### src/rtl/piso_pkg.sv
// piso_pkg: shared types and helpers for the PISO serializer.
//   state_e    - FSM state encoding (IDLE, SHIFT)
//   cnt_width  - width of the bit counter for a given word width
package piso_pkg;

  typedef enum logic [0:0] {
    IDLE  = 1'b0,
    SHIFT = 1'b1
  } state_e;

  // Counter must hold WIDTH-1; never narrower than one bit.
  function automatic int cnt_width(input int width);
    if (width <= 2) begin
      return 1;
    end else begin
      return $clog2(width);
    end
  endfunction

endpackage

### src/rtl/piso_serializer_if.sv
// piso_serializer_if: load handshake, control and serial output bundle.
//   master: drives clk_inh, load_valid, data_in, shift_in; observes outputs
//   slave : the serializer; drives load_ready, q, q_n, busy, last_bit, done
interface piso_serializer_if #(
  parameter int WIDTH = 8
);

  logic             clk_inh;
  logic             load_valid;
  logic             load_ready;
  logic [WIDTH-1:0] data_in;
  logic             shift_in;
  logic             q;
  logic             q_n;
  logic             busy;
  logic             last_bit;
  logic             done;

  modport master (
    output clk_inh, load_valid, data_in, shift_in,
    input  load_ready, q, q_n, busy, last_bit, done
  );

  modport slave (
    input  clk_inh, load_valid, data_in, shift_in,
    output load_ready, q, q_n, busy, last_bit, done
  );

endinterface

### src/rtl/piso_shift_core.sv
// piso_shift_core: WIDTH-bit shift register with load / shift / hold.
//   clk, rst  - clock, asynchronous active-high reset (clears register)
//   load      - capture data_in (has priority over shift)
//   shift     - move one place toward the output end, shift_in fills in
//   q         - output-end bit (MSB when MSB_FIRST, else LSB)
module piso_shift_core #(
  parameter int WIDTH     = 8,
  parameter bit MSB_FIRST = 1'b1
) (
  input  logic             clk,
  input  logic             rst,
  input  logic             load,
  input  logic             shift,
  input  logic [WIDTH-1:0] data_in,
  input  logic             shift_in,
  output logic             q
);

  logic [WIDTH-1:0] sreg_r;
  logic [WIDTH-1:0] shifted_s;

  // Direction select: the output end and the fill end are opposite.
  generate
    if (MSB_FIRST) begin : g_msb
      assign shifted_s = {sreg_r[WIDTH-2:0], shift_in};
      assign q         = sreg_r[WIDTH-1];
    end else begin : g_lsb
      assign shifted_s = {shift_in, sreg_r[WIDTH-1:1]};
      assign q         = sreg_r[0];
    end
  endgenerate

  // Shift register: load, shift or hold.
  always_ff @(posedge clk or posedge rst) begin
    if (rst) begin
      sreg_r <= {WIDTH{1'b0}};
    end else if (load) begin
      sreg_r <= data_in;
    end else if (shift) begin
      sreg_r <= shifted_s;
    end else begin
      sreg_r <= sreg_r;
    end
  end

endmodule

### src/rtl/piso_serializer.sv
// piso_serializer: parallel-in serial-out converter with valid/ready load.
//   clk, rst - clock, asynchronous active-high reset
//   bus      - piso_serializer_if slave: clk_inh freezes everything,
//              load_valid/load_ready/data_in load a word, shift_in is the
//              cascade fill bit, q/q_n serial out, busy, last_bit, done
module piso_serializer
  import piso_pkg::*;
#(
  parameter int WIDTH     = 8,
  parameter bit MSB_FIRST = 1'b1
) (
  input  logic clk,
  input  logic rst,
  piso_serializer_if.slave bus
);

  localparam int            CW       = cnt_width(WIDTH);
  localparam logic [CW-1:0] LAST_CNT = CW'(WIDTH - 1);
  localparam logic [CW-1:0] ONE_CNT  = CW'(32'd1);
  localparam logic [CW-1:0] ZERO_CNT = CW'(32'd0);

  state_e        state_r;
  state_e        next_state_s;
  logic [CW-1:0] count_r;
  logic [CW-1:0] next_count_s;
  logic          done_r;
  logic          next_done_s;
  logic          load_s;
  logic          shift_s;
  logic          ready_s;
  logic          accept_s;
  logic          count_zero_s;
  logic          q_s;

  assign count_zero_s = (count_r == ZERO_CNT);
  assign ready_s      = !bus.clk_inh &&
                        ((state_r == IDLE) || ((state_r == SHIFT) && count_zero_s));
  assign accept_s     = bus.load_valid && ready_s;

  // Next-state, counter and shift-core controls.
  always_comb begin
    next_state_s = state_r;
    next_count_s = count_r;
    next_done_s  = 1'b0;
    load_s       = 1'b0;
    shift_s      = 1'b0;
    if (bus.clk_inh) begin
      next_state_s = state_r;
    end else begin
      case (state_r)
        IDLE: begin
          if (accept_s) begin
            load_s       = 1'b1;
            next_count_s = LAST_CNT;
            next_state_s = SHIFT;
          end else begin
            next_state_s = IDLE;
          end
        end
        SHIFT: begin
          if (!count_zero_s) begin
            shift_s      = 1'b1;
            next_count_s = count_r - ONE_CNT;
          end else begin
            next_done_s = 1'b1;
            if (accept_s) begin
              load_s       = 1'b1;
              next_count_s = LAST_CNT;
              next_state_s = SHIFT;
            end else begin
              // Final bit leaves too, so the register ends up holding the
              // WIDTH cascade bits that followed the word.
              shift_s      = 1'b1;
              next_state_s = IDLE;
            end
          end
        end
        default: begin
          next_state_s = IDLE;
          next_count_s = ZERO_CNT;
        end
      endcase
    end
  end

  // FSM, counter and done pulse registers.
  always_ff @(posedge clk or posedge rst) begin
    if (rst) begin
      state_r <= IDLE;
      count_r <= ZERO_CNT;
      done_r  <= 1'b0;
    end else begin
      state_r <= next_state_s;
      count_r <= next_count_s;
      done_r  <= next_done_s;
    end
  end

  piso_shift_core #(
    .WIDTH     (WIDTH),
    .MSB_FIRST (MSB_FIRST)
  ) u_core (
    .clk      (clk),
    .rst      (rst),
    .load     (load_s),
    .shift    (shift_s),
    .data_in  (bus.data_in),
    .shift_in (bus.shift_in),
    .q        (q_s)
  );

  assign bus.load_ready = ready_s;
  assign bus.q          = q_s;
  assign bus.q_n        = ~q_s;
  assign bus.busy       = (state_r == SHIFT);
  assign bus.last_bit   = (state_r == SHIFT) && count_zero_s;
  assign bus.done       = done_r;

endmodule
### src/flat_wrapper.sv
// flat-port wrapper written by rule: the top's interface ports become plain ports
module piso_serializer_flat import piso_pkg::*;
#(
  parameter int WIDTH     = 8,
  parameter bit MSB_FIRST = 1'b1
)
  (clk, rst, bus_clk_inh, bus_load_valid, bus_data_in, bus_shift_in, bus_load_ready, bus_q, bus_q_n, bus_busy, bus_last_bit, bus_done);
  piso_serializer_if #(.WIDTH(WIDTH)) bus_i ();
  input  logic clk;
  input  logic rst;
  input wire logic [$bits(bus_i.clk_inh)-1:0] bus_clk_inh;
  input wire logic [$bits(bus_i.load_valid)-1:0] bus_load_valid;
  input wire logic [$bits(bus_i.data_in)-1:0] bus_data_in;
  input wire logic [$bits(bus_i.shift_in)-1:0] bus_shift_in;
  output wire logic [$bits(bus_i.load_ready)-1:0] bus_load_ready;
  output wire logic [$bits(bus_i.q)-1:0] bus_q;
  output wire logic [$bits(bus_i.q_n)-1:0] bus_q_n;
  output wire logic [$bits(bus_i.busy)-1:0] bus_busy;
  output wire logic [$bits(bus_i.last_bit)-1:0] bus_last_bit;
  output wire logic [$bits(bus_i.done)-1:0] bus_done;
  assign bus_i.clk_inh = bus_clk_inh;
  assign bus_i.load_valid = bus_load_valid;
  assign bus_i.data_in = bus_data_in;
  assign bus_i.shift_in = bus_shift_in;
  assign bus_load_ready = bus_i.load_ready;
  assign bus_q = bus_i.q;
  assign bus_q_n = bus_i.q_n;
  assign bus_busy = bus_i.busy;
  assign bus_last_bit = bus_i.last_bit;
  assign bus_done = bus_i.done;
  piso_serializer #(.WIDTH(WIDTH), .MSB_FIRST(MSB_FIRST)) u_core (.clk(clk), .rst(rst), .bus(bus_i));
endmodule
### config.mk
export PLATFORM = ihp-sg13g2
export DESIGN_NAME = piso_serializer_flat
export DESIGN_NICKNAME = d
export VERILOG_FILES = /design/src/rtl/piso_pkg.sv /design/src/rtl/piso_serializer_if.sv /design/src/rtl/piso_shift_core.sv /design/src/rtl/piso_serializer.sv /design/src/flat_wrapper.sv
export SDC_FILE = /design/constraint.sdc
export NUM_CORES = 1
export LEC_CHECK = 0
export BUFFER_PORTS_ARGS = -buffer_cell sg13g2_buf_2
export CAP_MARGIN = 20
export CELL_PAD_IN_SITES_DETAIL_PLACEMENT = 1
export CELL_PAD_IN_SITES_GLOBAL_PLACEMENT = 2
export CORE_AREA = 20 20 83 86
export DETAILED_ROUTE_END_ITERATION = 12
export DIE_AREA = 0 0 103 106
export MAX_ROUTING_LAYER = Metal4
export PLACE_DENSITY = 0.75
export SLEW_MARGIN = 25
export SYNTH_ARGS = -nofsm -noshare
export SYNTH_HDL_FRONTEND = slang
export SYNTH_HIERARCHICAL = 1
export SYNTH_SLANG_ARGS = --single-unit
### constraint.sdc
create_clock -name clk -period 2.8 [get_ports clk]
set_input_delay 0.42 -clock clk [delete_from_list [all_inputs] [get_ports clk]]
set_output_delay 0.42 -clock clk [all_outputs]
set_load 0.03 [all_outputs]
### ihp-sg13g2_excerpts/config.mk
# Excerpt of ihp-sg13g2/config.mk
# A value set with ?= is a default, which the design's own settings replace.
export DONT_USE_CELLS += \
sg13g2_lgcp_1 \
sg13g2_sighold \
sg13g2_slgcp_1 \
sg13g2_dfrbp_2
export MIN_ROUTING_LAYER    ?= Metal2
export MAX_ROUTING_LAYER    ?= Metal5
### ihp-sg13g2_excerpts/tech.lef
# Excerpt of ihp-sg13g2/lef/sg13g2_tech.lef
LAYER Metal1
  TYPE ROUTING ;
  DIRECTION HORIZONTAL ;
  PITCH 0.42 ;
  WIDTH 0.16 ;
END Metal1
LAYER Metal2
  TYPE ROUTING ;
  DIRECTION VERTICAL ;
  PITCH 0.48 ;
  WIDTH 0.20 ;
END Metal2
LAYER Metal3
  TYPE ROUTING ;
  DIRECTION HORIZONTAL ;
  PITCH 0.42 ;
  WIDTH 0.20 ;
END Metal3
LAYER Metal4
  TYPE ROUTING ;
  DIRECTION VERTICAL ;
  PITCH 0.48 ;
  WIDTH 0.20 ;
END Metal4
LAYER Metal5
  TYPE ROUTING ;
  DIRECTION HORIZONTAL ;
  PITCH 0.42 ;
  WIDTH 0.20 ;
END Metal5
# Excerpt of ihp-sg13g2/lef/sg13g2_stdcell.lef
SITE CoreSite
  CLASS CORE ;
  SIZE 0.48 BY 3.78 ;
END CoreSite
### ihp-sg13g2_excerpts/setRC.tcl
# Excerpt of ihp-sg13g2/setRC.tcl
# kohm/um and pF/um, for estimates until the routed wires are extracted.
set_layer_rc -layer Metal2 -resistance 2.53519E-03 -capacitance 1.69121E-04
set_layer_rc -layer Metal3 -resistance 1.54329E-03 -capacitance 1.82832E-04
set_layer_rc -layer Metal4 -resistance 6.31424E-04 -capacitance 1.66454E-04
set_layer_rc -layer Metal5 -resistance 6.84051E-04 -capacitance 8.57431E-05
set_wire_rc -signal -resistance 2.07259E-03 -capacitance 1.73072E-04
set_wire_rc -clock -resistance 2.48603E-03 -capacitance 1.44812E-04
### ihp-sg13g2_excerpts/cells.lib
/* An excerpt, not the whole library; the values are those that the flow read. Cells: for some kinds
   of gate, the type with the most instances after synthesis of the first run. It also covers part
   of the worst setup path after synthesis of the first run. Delay tables are given for some arcs of
   that path. Everything else is left out. */
/* ihp-sg13g2/lib/sg13g2_stdcell_typ_1p20V_25C.lib */
library (sg13g2_stdcell_typ_1p20V_25C) {
  delay_model : table_lookup;
  capacitive_load_unit (1,pf);
  leakage_power_unit : "1pW";
  time_unit : "1ns";
  voltage_unit : "1V";
  nom_temperature : 25;
  nom_voltage : 1.2;
  operating_conditions (sg13g2_stdcell_typ_1p20V_25C) {
    process : 1;
    temperature : 25;
    voltage : 1.2;
  }
  lu_table_template (TIMING_DELAY_7x7ds1) {
    variable_1 : input_net_transition;
    variable_2 : total_output_net_capacitance;
  }
  cell (sg13g2_dfrbpq_1) {
    area : 48.9888;
    cell_leakage_power : 510.516;
    pin (Q) {
      direction : "output";
      function : "IQ";
      timing () {
        related_pin : "CLK";
        timing_sense : non_unate;
        timing_type : rising_edge;
        cell_rise (TIMING_DELAY_7x7ds1) {
          index_1 ("0.0186, 0.0966, 0.174, 0.3294, 0.6408, 1.263, 2.5074");
          index_2 ("0.001, 0.0234, 0.039, 0.0648, 0.108, 0.18, 0.3");
          values ( \
            "0.156312, 0.221556, 0.264872, 0.336742, 0.456284, 0.655461, 0.98727", \
            "0.193883, 0.259702, 0.303134, 0.374646, 0.494267, 0.693571, 1.02603", \
            "0.219552, 0.28525, 0.328671, 0.400172, 0.519756, 0.718981, 1.05283", \
            "0.258003, 0.323679, 0.367198, 0.438686, 0.558207, 0.75734, 1.0894", \
            "0.313349, 0.378983, 0.422406, 0.494019, 0.613563, 0.812697, 1.14462", \
            "0.389671, 0.455303, 0.498808, 0.570266, 0.689911, 0.889149, 1.22102", \
            "0.492522, 0.55849, 0.601935, 0.673454, 0.793027, 0.992345, 1.32417" \
          );
        }
      }
    }
    pin (CLK) {
      direction : "input";
      capacitance : 0.00276968;
      rise_capacitance : 0.00296935;
      fall_capacitance : 0.00253673;
    }
    pin (D) {
      direction : "input";
      capacitance : 0.00141962;
      rise_capacitance : 0.00140953;
      fall_capacitance : 0.00142972;
    }
    pin (RESET_B) {
      direction : "input";
      capacitance : 0.00508666;
      rise_capacitance : 0.00509659;
      fall_capacitance : 0.00507838;
    }
    ff (IQ,IQN) {
      clear : "RESET_B'";
      clocked_on : "CLK";
      next_state : "D";
    }
  }
  cell (sg13g2_inv_1) {
    area : 5.4432;
    cell_leakage_power : 63.0032;
    pin (Y) {
      direction : "output";
      function : "!(A)";
    }
    pin (A) {
      direction : "input";
      capacitance : 0.00286745;
      rise_capacitance : 0.0029192;
      fall_capacitance : 0.00281571;
    }
  }
  cell (sg13g2_mux2_1) {
    area : 18.144;
    cell_leakage_power : 246.339;
    pin (X) {
      direction : "output";
      function : "(!S*A0)+(S*A1)";
    }
    pin (A0) {
      direction : "input";
      capacitance : 0.00278055;
      rise_capacitance : 0.00282301;
      fall_capacitance : 0.00273808;
    }
    pin (A1) {
      direction : "input";
      capacitance : 0.00288461;
      rise_capacitance : 0.0029269;
      fall_capacitance : 0.00284232;
    }
    pin (S) {
      direction : "input";
      capacitance : 0.00505031;
      rise_capacitance : 0.00509659;
      fall_capacitance : 0.00500403;
    }
  }
  cell (sg13g2_nor3_1) {
    area : 9.072;
    pin (Y) {
      direction : "output";
      function : "!(A+B+C)";
      timing () {
        related_pin : "B";
        timing_sense : negative_unate;
        timing_type : combinational;
        cell_rise (TIMING_DELAY_7x7ds1) {
          index_1 ("0.0186, 0.0966, 0.174, 0.3294, 0.6408, 1.263, 2.5074");
          index_2 ("0.001, 0.0234, 0.039, 0.0648, 0.108, 0.18, 0.3");
          values ( \
            "0.0713288, 0.270165, 0.406929, 0.632144, 1.00944, 1.63824, 2.68612", \
            "0.0964829, 0.298894, 0.436026, 0.66196, 1.03993, 1.66866, 2.71678", \
            "0.112423, 0.325133, 0.462346, 0.688677, 1.06671, 1.69619, 2.74478", \
            "0.133441, 0.375226, 0.51581, 0.743072, 1.12124, 1.75103, 2.80035", \
            "0.161297, 0.45986, 0.614888, 0.851935, 1.23404, 1.86441, 2.91316", \
            "0.203621, 0.587076, 0.772111, 1.03961, 1.44614, 2.08793, 3.13766", \
            "0.268895, 0.768212, 1.00489, 1.33168, 1.80298, 2.50073, 3.58586" \
          );
        }
      }
    }
    pin (A) {
      direction : "input";
      capacitance : 0.00301098;
      rise_capacitance : 0.00297013;
      fall_capacitance : 0.00305182;
    }
    pin (B) {
      direction : "input";
      capacitance : 0.00302226;
      rise_capacitance : 0.00301265;
      fall_capacitance : 0.00303188;
    }
    pin (C) {
      direction : "input";
      capacitance : 0.00289876;
      rise_capacitance : 0.00297618;
      fall_capacitance : 0.00282134;
    }
  }
}
# Cells and area after synthesis of the first run, for the excerpt's cell types

Instances and area:

| cell type                     | number | area (µm²) |
|---|---|---|
| mux2_1                        | 18     | 326.6 |
| dfrbpq_1                      | 13     | 636.9 |
| inv_1                         | 6      | 32.7 |
| nor3_1                        | 2      | 18.1 |
| types not in the excerpt (11) | 22     | 235.8 |
| all cells                     | 61     | 1250.0 |

# Cell delays on the worst setup path before layout of the first run

Ideal clock, no wire load.

Kind: reg-to-output
Clock arrival at the launching flip-flop: 0.0000 ns

Arc by arc:

| cell type | timing arc | edge in and out | input slew (ns) | fanout | load (pF) | cell delay (ns) | output arrival (ns) |
|---|---|---|---|---|---|---|---|
| dfrbpq_1  | CLK to Q   | rise to rise    | 0.0000          | 2      | 0.0327    | 0.2382          | 0.2382 |
| buf_2     | A to X     | rise to rise    | 0.1402          | 9      | 0.0279    | 0.1494          | 0.3876 |
| inv_1     | A to Y     | rise to fall    | 0.0703          | 1      | 0.0030    | 0.0393          | 0.4269 |
| nor3_1    | B to Y     | fall to rise    | 0.0260          | 1      | 0.0300    | 0.3308          | 0.7577 |

Arrival time: 0.7577 ns
Required time: 2.3800 ns
Path slack: 1.6223 ns

==> flow_summary.toml, run 1 <==
[final_layout]
synthToLayoutAreaGrowth_pct = 11.2
final_core_util_pct = 36.8
antennaDiodeCount = 0
fillCellCount = 269
drive_above_1_share_pct = 27.2
multi_input_area_um2 = 517
final_cells = 81
layout.nets = 95
register_area_um2 = 637

[worst_setup_path]
end_kind = "register"
worst-setup-path-type = "in -> reg"
cp.arrival_ns = 1.36
reg2reg_slack_ns = 1.54
required_ns = 2.86
worstRegToRegCells = 5
r2r-end = "u_core/u_core/sreg_r[0]"
startpoint_type = "input pin"
crit_path_max_fanout = 8
reg2reg_from = "u_core/count_r[1]"

[clock_network]
cts_root_buffer = "buf_2"
cts_setup_buffers = 0
clkLatencyLatePin_ns = 0.17
clk_pin_slew_ns = 0.07
cts.path.max_buffers = 2
ctsResizeCount = 0
ctsHoldBuffers = 0
tritoncts = "built"
cts_sinks = 13
cts_buffers = 3
cts_max_level = 1

[pwr]
powerDensity_nw_per_um2 = 541
p_switching_uw = 201
pwr-share-seq_pct = 54.8
power.internal_uw = 550
p_sw_share_pct = 26.8
power_frac_comb_pct = 37.1
peakVddDrop_v = 0.00338
p_clk_share_pct = 8.0
leakagePower_nw = 148

[placement]
gp_congestion = 0.622
portBuffers = 18
dp_cells = 77
dp_hpwl_um = 1690

[global_routing]
grt_pass1_wl_um = 3480
grt_usage_pct = 4.14
gr-total-overflow = 0
grt_max_degree = 9
grt_antenna_before_repair = 0
grt_pass1_vias = 568

[sta]
post-route-period-util_pct = 46.4
hold_viol_final = 0
slew-limit-headroom_pct = 81.3
period_needed_ns = 1.30
grt_setup_unrepaired = "false"
max_freq_mhz = 770
fin_setup_tns_ns = 0
finalMaxSlewViolations = 0
tightest_slew_ns = 0.469
drv_fanout = 0
finClkSkew_ns = 0.00727
setup_viol = 0

[die]
die_area_um2 = 10900
fp.dieH_um = 106
tap_cells = 0
io_pins = 19
rows = 16
fp.dieW_um = 103
core-area_um2 = 3770
initial_utilization_pct = 33.1

[synthesis]
synth_cell_types = 15
synth_top_area_share_pct = 50.9
syn_inst = 61
yosys_warnings = 5
synth.area.top_cells = "dfrbpq_1, mux2_1, buf_16, inv_1, a21oi_1"
ys_seq_area_share_pct = 50.9
yosysTopAreaCell = "dfrbpq_1"
ys_ff_latch = 13
synthesis.area_um2 = 1250
syn-mean-instance-area_um2 = 20.5
synthesis.nets = 74

[run]
maxCapViolations = 0

[detailed_routing]
drc_errors = 0
drt_iter0_markers = 21
drt_wl_total_um = 2140
dr.pass1.iters = 4
vias = 462
avgViaCountPerCell = 5.70
wl_per_cell_um = 26.5
ant_nets = 0

[run_status]
outcome = "complete, no violations"

[hold_path]
min_path_type = "reg -> reg"
whs_path_depth = 2
hold_start = "u_core/bus.busy"
min_to = "u_core/bus.done"
worst max path at each step:
stage,startpoint,endpoint,slack [ns],depth (start not counted)
finish,bus_clk_inh,u_core/u_core/sreg_r[0],1.50,5
global route,u_core/count_r[2],u_core/u_core/sreg_r[0],1.43,5
CTS,bus_clk_inh,u_core/u_core/sreg_r[0],1.50,5
detailed placement,bus_clk_inh,u_core/u_core/sreg_r[6],1.31,5
global placement,bus_clk_inh,u_core/u_core/sreg_r[2],1.35,5
floorplan,u_core/bus.busy,bus_last_bit,1.62,3
synthesized netlist by cell type, drive strengths merged:
cell and n:
or3 1, a21oi 3, o21ai 3, nor3 2
or2 1, nand2 3, nand2b 2, inv 6
dfrbpq 13, nor2 2, mux2 18, buf 3
nor2b 2, a22oi 2
critical path: stages:
cell and delay [ns]:
buf_2 0.08, nand2b_1 0.12, a21oi_1 0.37, mux2_1 0.25
mux2_1 0.11
layer usage:
metal | track usage, % | vias to the layer above | share of wire (%) | wire, µm
Metal5 | - | - | 0 | 0
Metal4 | 0 | 0 | 0 | 0
Metal3 | 4.74 | 0 | 46 | 992
Metal2 | 7.45 | 205 | 54 | 1150
Metal1 | - | 257 | - | -
power groups by stage:
stage | sequential [mW] | clock (mW) | combinational [mW]
detailed placement | 0.419 | 0 | 0.281
floorplan | 0.421 | 0 | 0.229
CTS | 0.413 | 0.0632 | 0.283
global route | 0.418 | 0.0712 | 0.308
global placement | 0.418 | 0 | 0.277
finish | 0.412 | 0.0604 | 0.279
flip-flops by register name, summed over array words and instances (netlist names):
name / cells
u_core/bus.busy: 1
u_core/count_r: 3
u_core/bus.done: 1
u_core/u_core/sreg_r: 8
cells in the final DEF, fill, tap and decap left out:
cell and n:
nor2_1 2, dfrbpq_1 13, a22oi_1 2, buf_1 1, buf_2 21, nand2b_1 2, or3_2 1, nand2_1 3
nor3_1 2, inv_1 7, mux2_1 18, or2_1 1, nor2b_1 2, o21ai_1 3, a21oi_1 3
logic make-up after synthesis:
logic type,Yosys count,share of synthesized area (%)
buffers and inverters,9,7.69
multiplexers,18,26.1
AND/OR/NAND/NOR,13,9.14
AO/OA/AOI/OAI,8,6.09
flip-flops,13,50.9
through the flow:
| step | cell area, µm² | hold slack, ns | power, mW | worst slack (ns) |
|---|---|---|---|---|
| 4_1_cts | 1390 | 0.351 | 0.760 | 1.50 |
| 3_3_place_gp | 1360 | 0.331 | 0.695 | 1.35 |
| 2_1_floorplan | 1250 | 0.288 | 0.650 | 1.62 |
| 6_report | 1390 | 0.345 | 0.751 | 1.50 |
| 3_5_place_dp | 1360 | 0.330 | 0.700 | 1.31 |
| 5_1_grt | 1390 | 0.369 | 0.797 | 1.43 |
cell type report:
type | instances | share of cell area (%)
flip-flops and latches | 13 | 45.8
multi-input cells | 39 | 37.2
repair buffers | 19 | 12.3
inverters | 6 | 2.35
clock buffers | 3 | 1.96
clock inverters | 1 | 0.392
Power figures use the tool's default switching activity.
==> run 2: changes to the inputs <==
ABC_AREA = 1   (was not set)
CORE_AREA = not set   (was 20 20 83 86)
CORE_MARGIN = 20   (was not set)
CORE_UTILIZATION = 29   (was not set)
DIE_AREA = not set   (was 0 0 103 106)
PLACE_DENSITY = 0.77   (was 0.75)
clock period = 1.1 ns   (was 2.8 ns; I/O delays follow)
==> run 2 against run 1 <==
Compared with the run above:
- count of clock-buffer cells in the layout unchanged
- combinational power increased by 22%
- synthesized area fell by 1.0%
- sequential power increased by 130%
- final area is 2.7% higher
- hold slack got worse by 0.17 ns
- critical path type is now reg -> reg
- critical endpoint unchanged
- largest cell class unchanged
- highest routed layer unchanged
==> flow_summary.toml, run 2 <==
[detailed_routing]
vias = 573
drt-metal2-wl_um = 1440
dr_wl_metal3_um = 1050
ant_nets = 0
wl_per_cell_um = 22.9
avgViaCountPerCell = 5.26
wl_metal4_um = 0
highest_layer = "Metal3"
drt_wl_total_um = 2500
drc_errors = 0
drt_iter0_markers = 15
dr.pass1.iters = 3

[worst_setup_path]
worst-setup-path-type = "reg -> reg"
required_ns = 1.16
slowest_delay_ns = 0.21
startpoint_type = "register"
cp_cell_sequence = "nor2_2 -> a21oi_2 -> nor2_2 -> nand2_2 -> inv_4 -> nor2_2 -> nor2_2 -> buf_1 -> nand2_2 -> nand3_1"
cpMaxStageDelayCell = "dfrbpq_1"
crit_path_max_fanout = 8
critPathMostFrequentCell = "nor2_2"
cp.arrival_ns = 1.08
end_kind = "register"

[die]
fp.dieW_um = 105
die_area_um2 = 11100
rows = 16
io_pins = 19
initial_utilization_pct = 31.6
core-area_um2 = 3920
tap_cells = 0
fp.dieH_um = 105

[sta]
finalMaxSlewViolations = 0
finClkSkew_ns = 0.00631
finalWorstSetupSlack_ns = 0.0775
tightest_slew_ns = 0.256
hold_viol_final = 0
period_needed_ns = 1.02
slew-limit-headroom_pct = 89.8
max_freq_mhz = 978
post-route-period-util_pct = 93.0
setup_viol = 0
drv_fanout = 0

[clock_network]
tritoncts = "built"
clkLatencyLatePin_ns = 0.18
cts_root_buffer = "buf_2"
cts_max_level = 1
clk_pin_slew_ns = 0.08
cts_sinks = 13
cts_buffers = 3
cts.path.max_buffers = 2

[final_layout]
final_cells = 109
antennaDiodeCount = 0
fillCellCount = 295
final_cell_mix = "nand2_1, buf_2, nand3_1"
final_core_util_pct = 36.4
layout.nets = 123
synthToLayoutAreaGrowth_pct = 15.4
drive_above_1_share_pct = 30.3
layout_commonest_cell = "nand2_1"
largest_reg_flops = 8
reg_top3 = "u_core/u_core/sreg_r (8), u_core/count_r (3)"
regMostFlops = "u_core/u_core/sreg_r"

[global_routing]
grt_antenna_before_repair = 0
gr-total-overflow = 0
grt_pass1_wl_um = 3980
grt_pass1_vias = 645
grt_usage_pct = 4.77
grt_max_degree = 9

[synthesis]
synthesis.area_um2 = 1240
synth_top_area_share_pct = 51.5
ys_seq_area_share_pct = 51.5
syn-mean-instance-area_um2 = 15.1
synthesis.nets = 95
syn_inst = 82
synth.area.top_cells = "dfrbpq_1, nand2_1, nand3_1, inv_1, buf_16"
synth_ff_type = "dfrbpq_1"
yosys_warnings = 5
ys_ff_latch = 13
synth_cell_types = 13
yosysMostFrequentCell = "nand2_1"
netlist_top_cells_count = "nand2_1, nand3_1, dfrbpq_1, inv_1"
yosysTopAreaCell = "dfrbpq_1"

[hold_path]
min_path_type = "in -> reg"

[placement]
portBuffers = 18
dp_slack_ns = 0.0285
dp_cells = 102
gp_congestion = 0.586
dp_hpwl_um = 1960

[run]
maxCapViolations = 0

[pwr]
peakVddDrop_v = 0.00624
leakagePower_nw = 150
powerDensity_nw_per_um2 = 1000

[run_status]
outcome = "complete, no violations"
==> run 2: routing by layer <==
layer	vias up	global-route usage, %
Metal1	324	-
Metal2	249	9.22
Metal3	0	5.01
Metal4	0	0
Metal5	-	-
==> run 2: area by class of cell <==
class	instances	area (µm²)	area share, %
flip-flops and latches	13	639	44.7
inverters	12	74.4	5.21
multi-input cells	55	466	32.7
clock buffers	3	27.2	1.91
clock inverters	1	5.44	0.381
repair buffers	25	216	15.1
==> run 2: cell families after synthesis <==
kind of cell	synth area share, %
buf+inv	11.1
flops	51.5
simple gates	33.3
compound gates	4.11
==> run 2: worst paths after layout <==
path / depth (start not counted) / to / startpoint / slack, ns
max in group asynchronous: 2 / u_core/u_core/sreg_r[7] / rst / 0.66
min: 3 / u_core/u_core/sreg_r[4] / bus_data_in[4] / 0.17
min reg2reg: 2 / u_core/u_core/sreg_r[4] / u_core/u_core/sreg_r[4] / 0.32
max: 10 / u_core/u_core/sreg_r[0] / u_core/count_r[0] / 0.08
max reg2reg: 10 / u_core/u_core/sreg_r[0] / u_core/count_r[0] / 0.08
min in group asynchronous: 2 / u_core/bus.busy / rst / 0.31
==> run 2: repair_timing <==
action	4_1_cts	5_1_grt
gates resized for setup	0	3
hold buffers	0	0
endpoints found under the setup margin	0	8
setup buffers	0	3
==> run 2: per-stage QoR <==
stage / setup TNS (ns) / total power [mW] / hold slack (ns) / cell area [µm²]
floorplan: 0 / 1.17 / 0.275 / 1240
global placement: 0 / 1.26 / 0.304 / 1360
detailed placement: 0 / 1.27 / 0.304 / 1360
CTS: 0 / 1.43 / 0.169 / 1400
global route: -0.0671 / 1.52 / 0.167 / 1430
finish: 0 / 1.43 / 0.175 / 1430
==> run 2: power by group <==
part | internal, mW | switching (mW)
registers | 0.868 | 0.0680
logic | 0.130 | 0.210
clock network | 0.0577 | 0.0984
total | 1.06 | 0.376
==> run 2: worst max-delay path, delay by kind of cell (launching register included) <==
kind                   cells  cell delay (ns)
AO/OA/AOI/OAI              1             0.07
AND/OR/NAND/NOR            7             0.45
flip-flops                 1             0.21
buffers and inverters      2             0.18
==> run 3: changes to the inputs <==
SETUP_SLACK_MARGIN = 0.2   (was not set)
==> run 3 against run 2 <==
Compared with the run above:
- die area did not move
- combinational power rose by 16%
- sequential power rose by 1%
- critical path type unchanged
- critical endpoint is now u_core/u_core/sreg_r[7]
==> flow_summary.toml, run 3 (synthesized netlist as in run 2, its figures left out) <==
[run_status]
outcome = "complete, no violations"

[detailed_routing]
dr.pass1.iters = 3
ant_nets = 0
drt_wl_total_um = 2600
avgViaCountPerCell = 5.09
drc_errors = 0
drt_iter0_markers = 27
wl_per_cell_um = 23.0
vias = 575

[pwr]
peakVddDrop_v = 0.00693
power_frac_comb_pct = 26.3
powerDensity_nw_per_um2 = 978
power.internal_mw = 1.10
pwr-share-seq_pct = 63.0
p_switching_uw = 398
leakagePower_nw = 145
p_sw_share_pct = 26.5
p_clk_share_pct = 10.7

[worst_setup_path]
startpoint = "u_core/count_r[1]"
crit_path_max_fanout = 8
reg2reg_slack_ns = 0.14
worst-setup-path-type = "reg -> reg"
reg2reg_from = "u_core/count_r[1]"
r2r-end = "u_core/u_core/sreg_r[7]"
cp.arrival_ns = 1.02
startpoint_type = "register"
worstRegToRegCells = 10
end_kind = "register"
required_ns = 1.16

[placement]
portBuffers = 18
dp_hpwl_um = 1970
gp_congestion = 0.582

[final_layout]
reg_top3 = "u_core/u_core/sreg_r (8), u_core/count_r (3)"
drive_above_1_share_pct = 38.9
largest_reg_flops = 8
synthToLayoutAreaGrowth_pct = 24.0
fillCellCount = 300
final_cell_mix = "buf_2, nand2_1, nand3_1"
regMostFlops = "u_core/u_core/sreg_r"
antennaDiodeCount = 0
layout_commonest_cell = "buf_2"
layout.nets = 127

[sta]
finalMaxSlewViolations = 0
max_freq_mhz = 1040
grt_setup_unrepaired = "true"
finClkSkew_ns = 0.0101
fin_setup_tns_ns = 0
setup_viol = 0
drv_fanout = 0
tightest_slew_ns = 0.245
hold_ws_ns = 0.172
period_needed_ns = 0.959
post-route-period-util_pct = 87.2
slew-limit-headroom_pct = 90.2
hold_viol_final = 0

[clock_network]
cts_buffers = 3
cts_max_level = 1
cts_root_buffer = "buf_2"
cts.path.max_buffers = 2
cts_sinks = 13
tritoncts = "built"
clk_pin_slew_ns = 0.09
clkLatencyLatePin_ns = 0.18

[global_routing]
grt_max_degree = 9
grt_antenna_before_repair = 0
gr-total-overflow = 0
grt_usage_pct = 4.97
grt_pass1_vias = 626
grt_pass1_wl_um = 4190

[die]
rows = 16
fp.dieW_um = 105
fp.dieH_um = 105
io_pins = 19
initial_utilization_pct = 31.6
core-area_um2 = 3920
die_area_um2 = 11100
tap_cells = 0

[hold_path]
min_path_type = "in -> reg"
min_to = "u_core/u_core/sreg_r[2]"
hold_start = "bus_data_in[2]"
whs_path_depth = 3

[run]
maxCapViolations = 0
## run 3: power groups by stage
stage	registers, mW	logic, mW	clock network, mW
after detailed placement	0.955	0.325	0
final	0.946	0.395	0.160
after CTS	0.940	0.359	0.164
after global routing	0.959	0.447	0.178
after global placement	0.949	0.319	0
after floorplan	0.956	0.224	0
## run 3: critical path: stages, from the launching register on
cell and delay, ns:
dfrbpq_1 0.21, nor2_2 0.07, a21oi_2 0.07, nor2_2 0.07
nand2_2 0.08, inv_4 0.05, nor2_2 0.04, nor2_2 0.07
buf_8 0.09, nand2_1 0.05, nand3_1 0.04
## run 3: area by class of cell
type	count	area (µm²)	area share (%)
flip-flops and latches	13	642	41.8
clock buffers	3	27.2	1.77
repair buffers	29	303	19.7
multi-input cells	55	477	31.1
clock inverters	1	5.44	0.355
inverters	12	79.8	5.20
## run 3: how the worst max path moves through the flow
| stage | end | slack, ns | depth (start not counted) |
|---|---|---|---|
| 3_5_place_dp | u_core/u_core/sreg_r[1] | 0.07 | 9 |
| 4_1_cts | u_core/u_core/sreg_r[1] | 0.14 | 9 |
| 3_3_place_gp | u_core/u_core/sreg_r[1] | 0.11 | 9 |
| 2_1_floorplan | u_core/u_core/sreg_r[0] | 0.03 | 10 |
| 6_report | u_core/u_core/sreg_r[7] | 0.14 | 10 |
| 5_1_grt | u_core/u_core/sreg_r[7] | 0.06 | 10 |
## run 3: routing by layer
layer | global-route usage [%] | up-vias | share of wire, % | wire length, µm
Metal1 | - | 330 | - | -
Metal2 | 9.00 | 245 | 58 | 1500
Metal3 | 5.68 | 0 | 42 | 1100
Metal4 | 0 | 0 | 0 | 0
Metal5 | - | - | 0 | 0
## run 3: through the flow
step	instances	total power, mW	cell area (µm²)	setup slack (ns)	utilization (%)
floorplan	82	1.18	1250	0.0338	-
detailed placement	100	1.28	1360	0.0710	34.6
global route	113	1.58	1530	0.0639	39.2
finish	113	1.50	1530	0.141	39.2
global placement	100	1.27	1360	0.112	34.6
CTS	110	1.46	1450	0.139	37.0
## run 3: timing repair
| action | in CTS | in global routing |
|---|---|---|
| setup buffers | 6 | 3 |
| gates resized for setup | 6 | 7 |
| hold buffers | 0 | 0 |
| pin swaps | 5 | 5 |
| setup endpoints to repair | 10 | 10 |
| cloned | 0 | 0 |
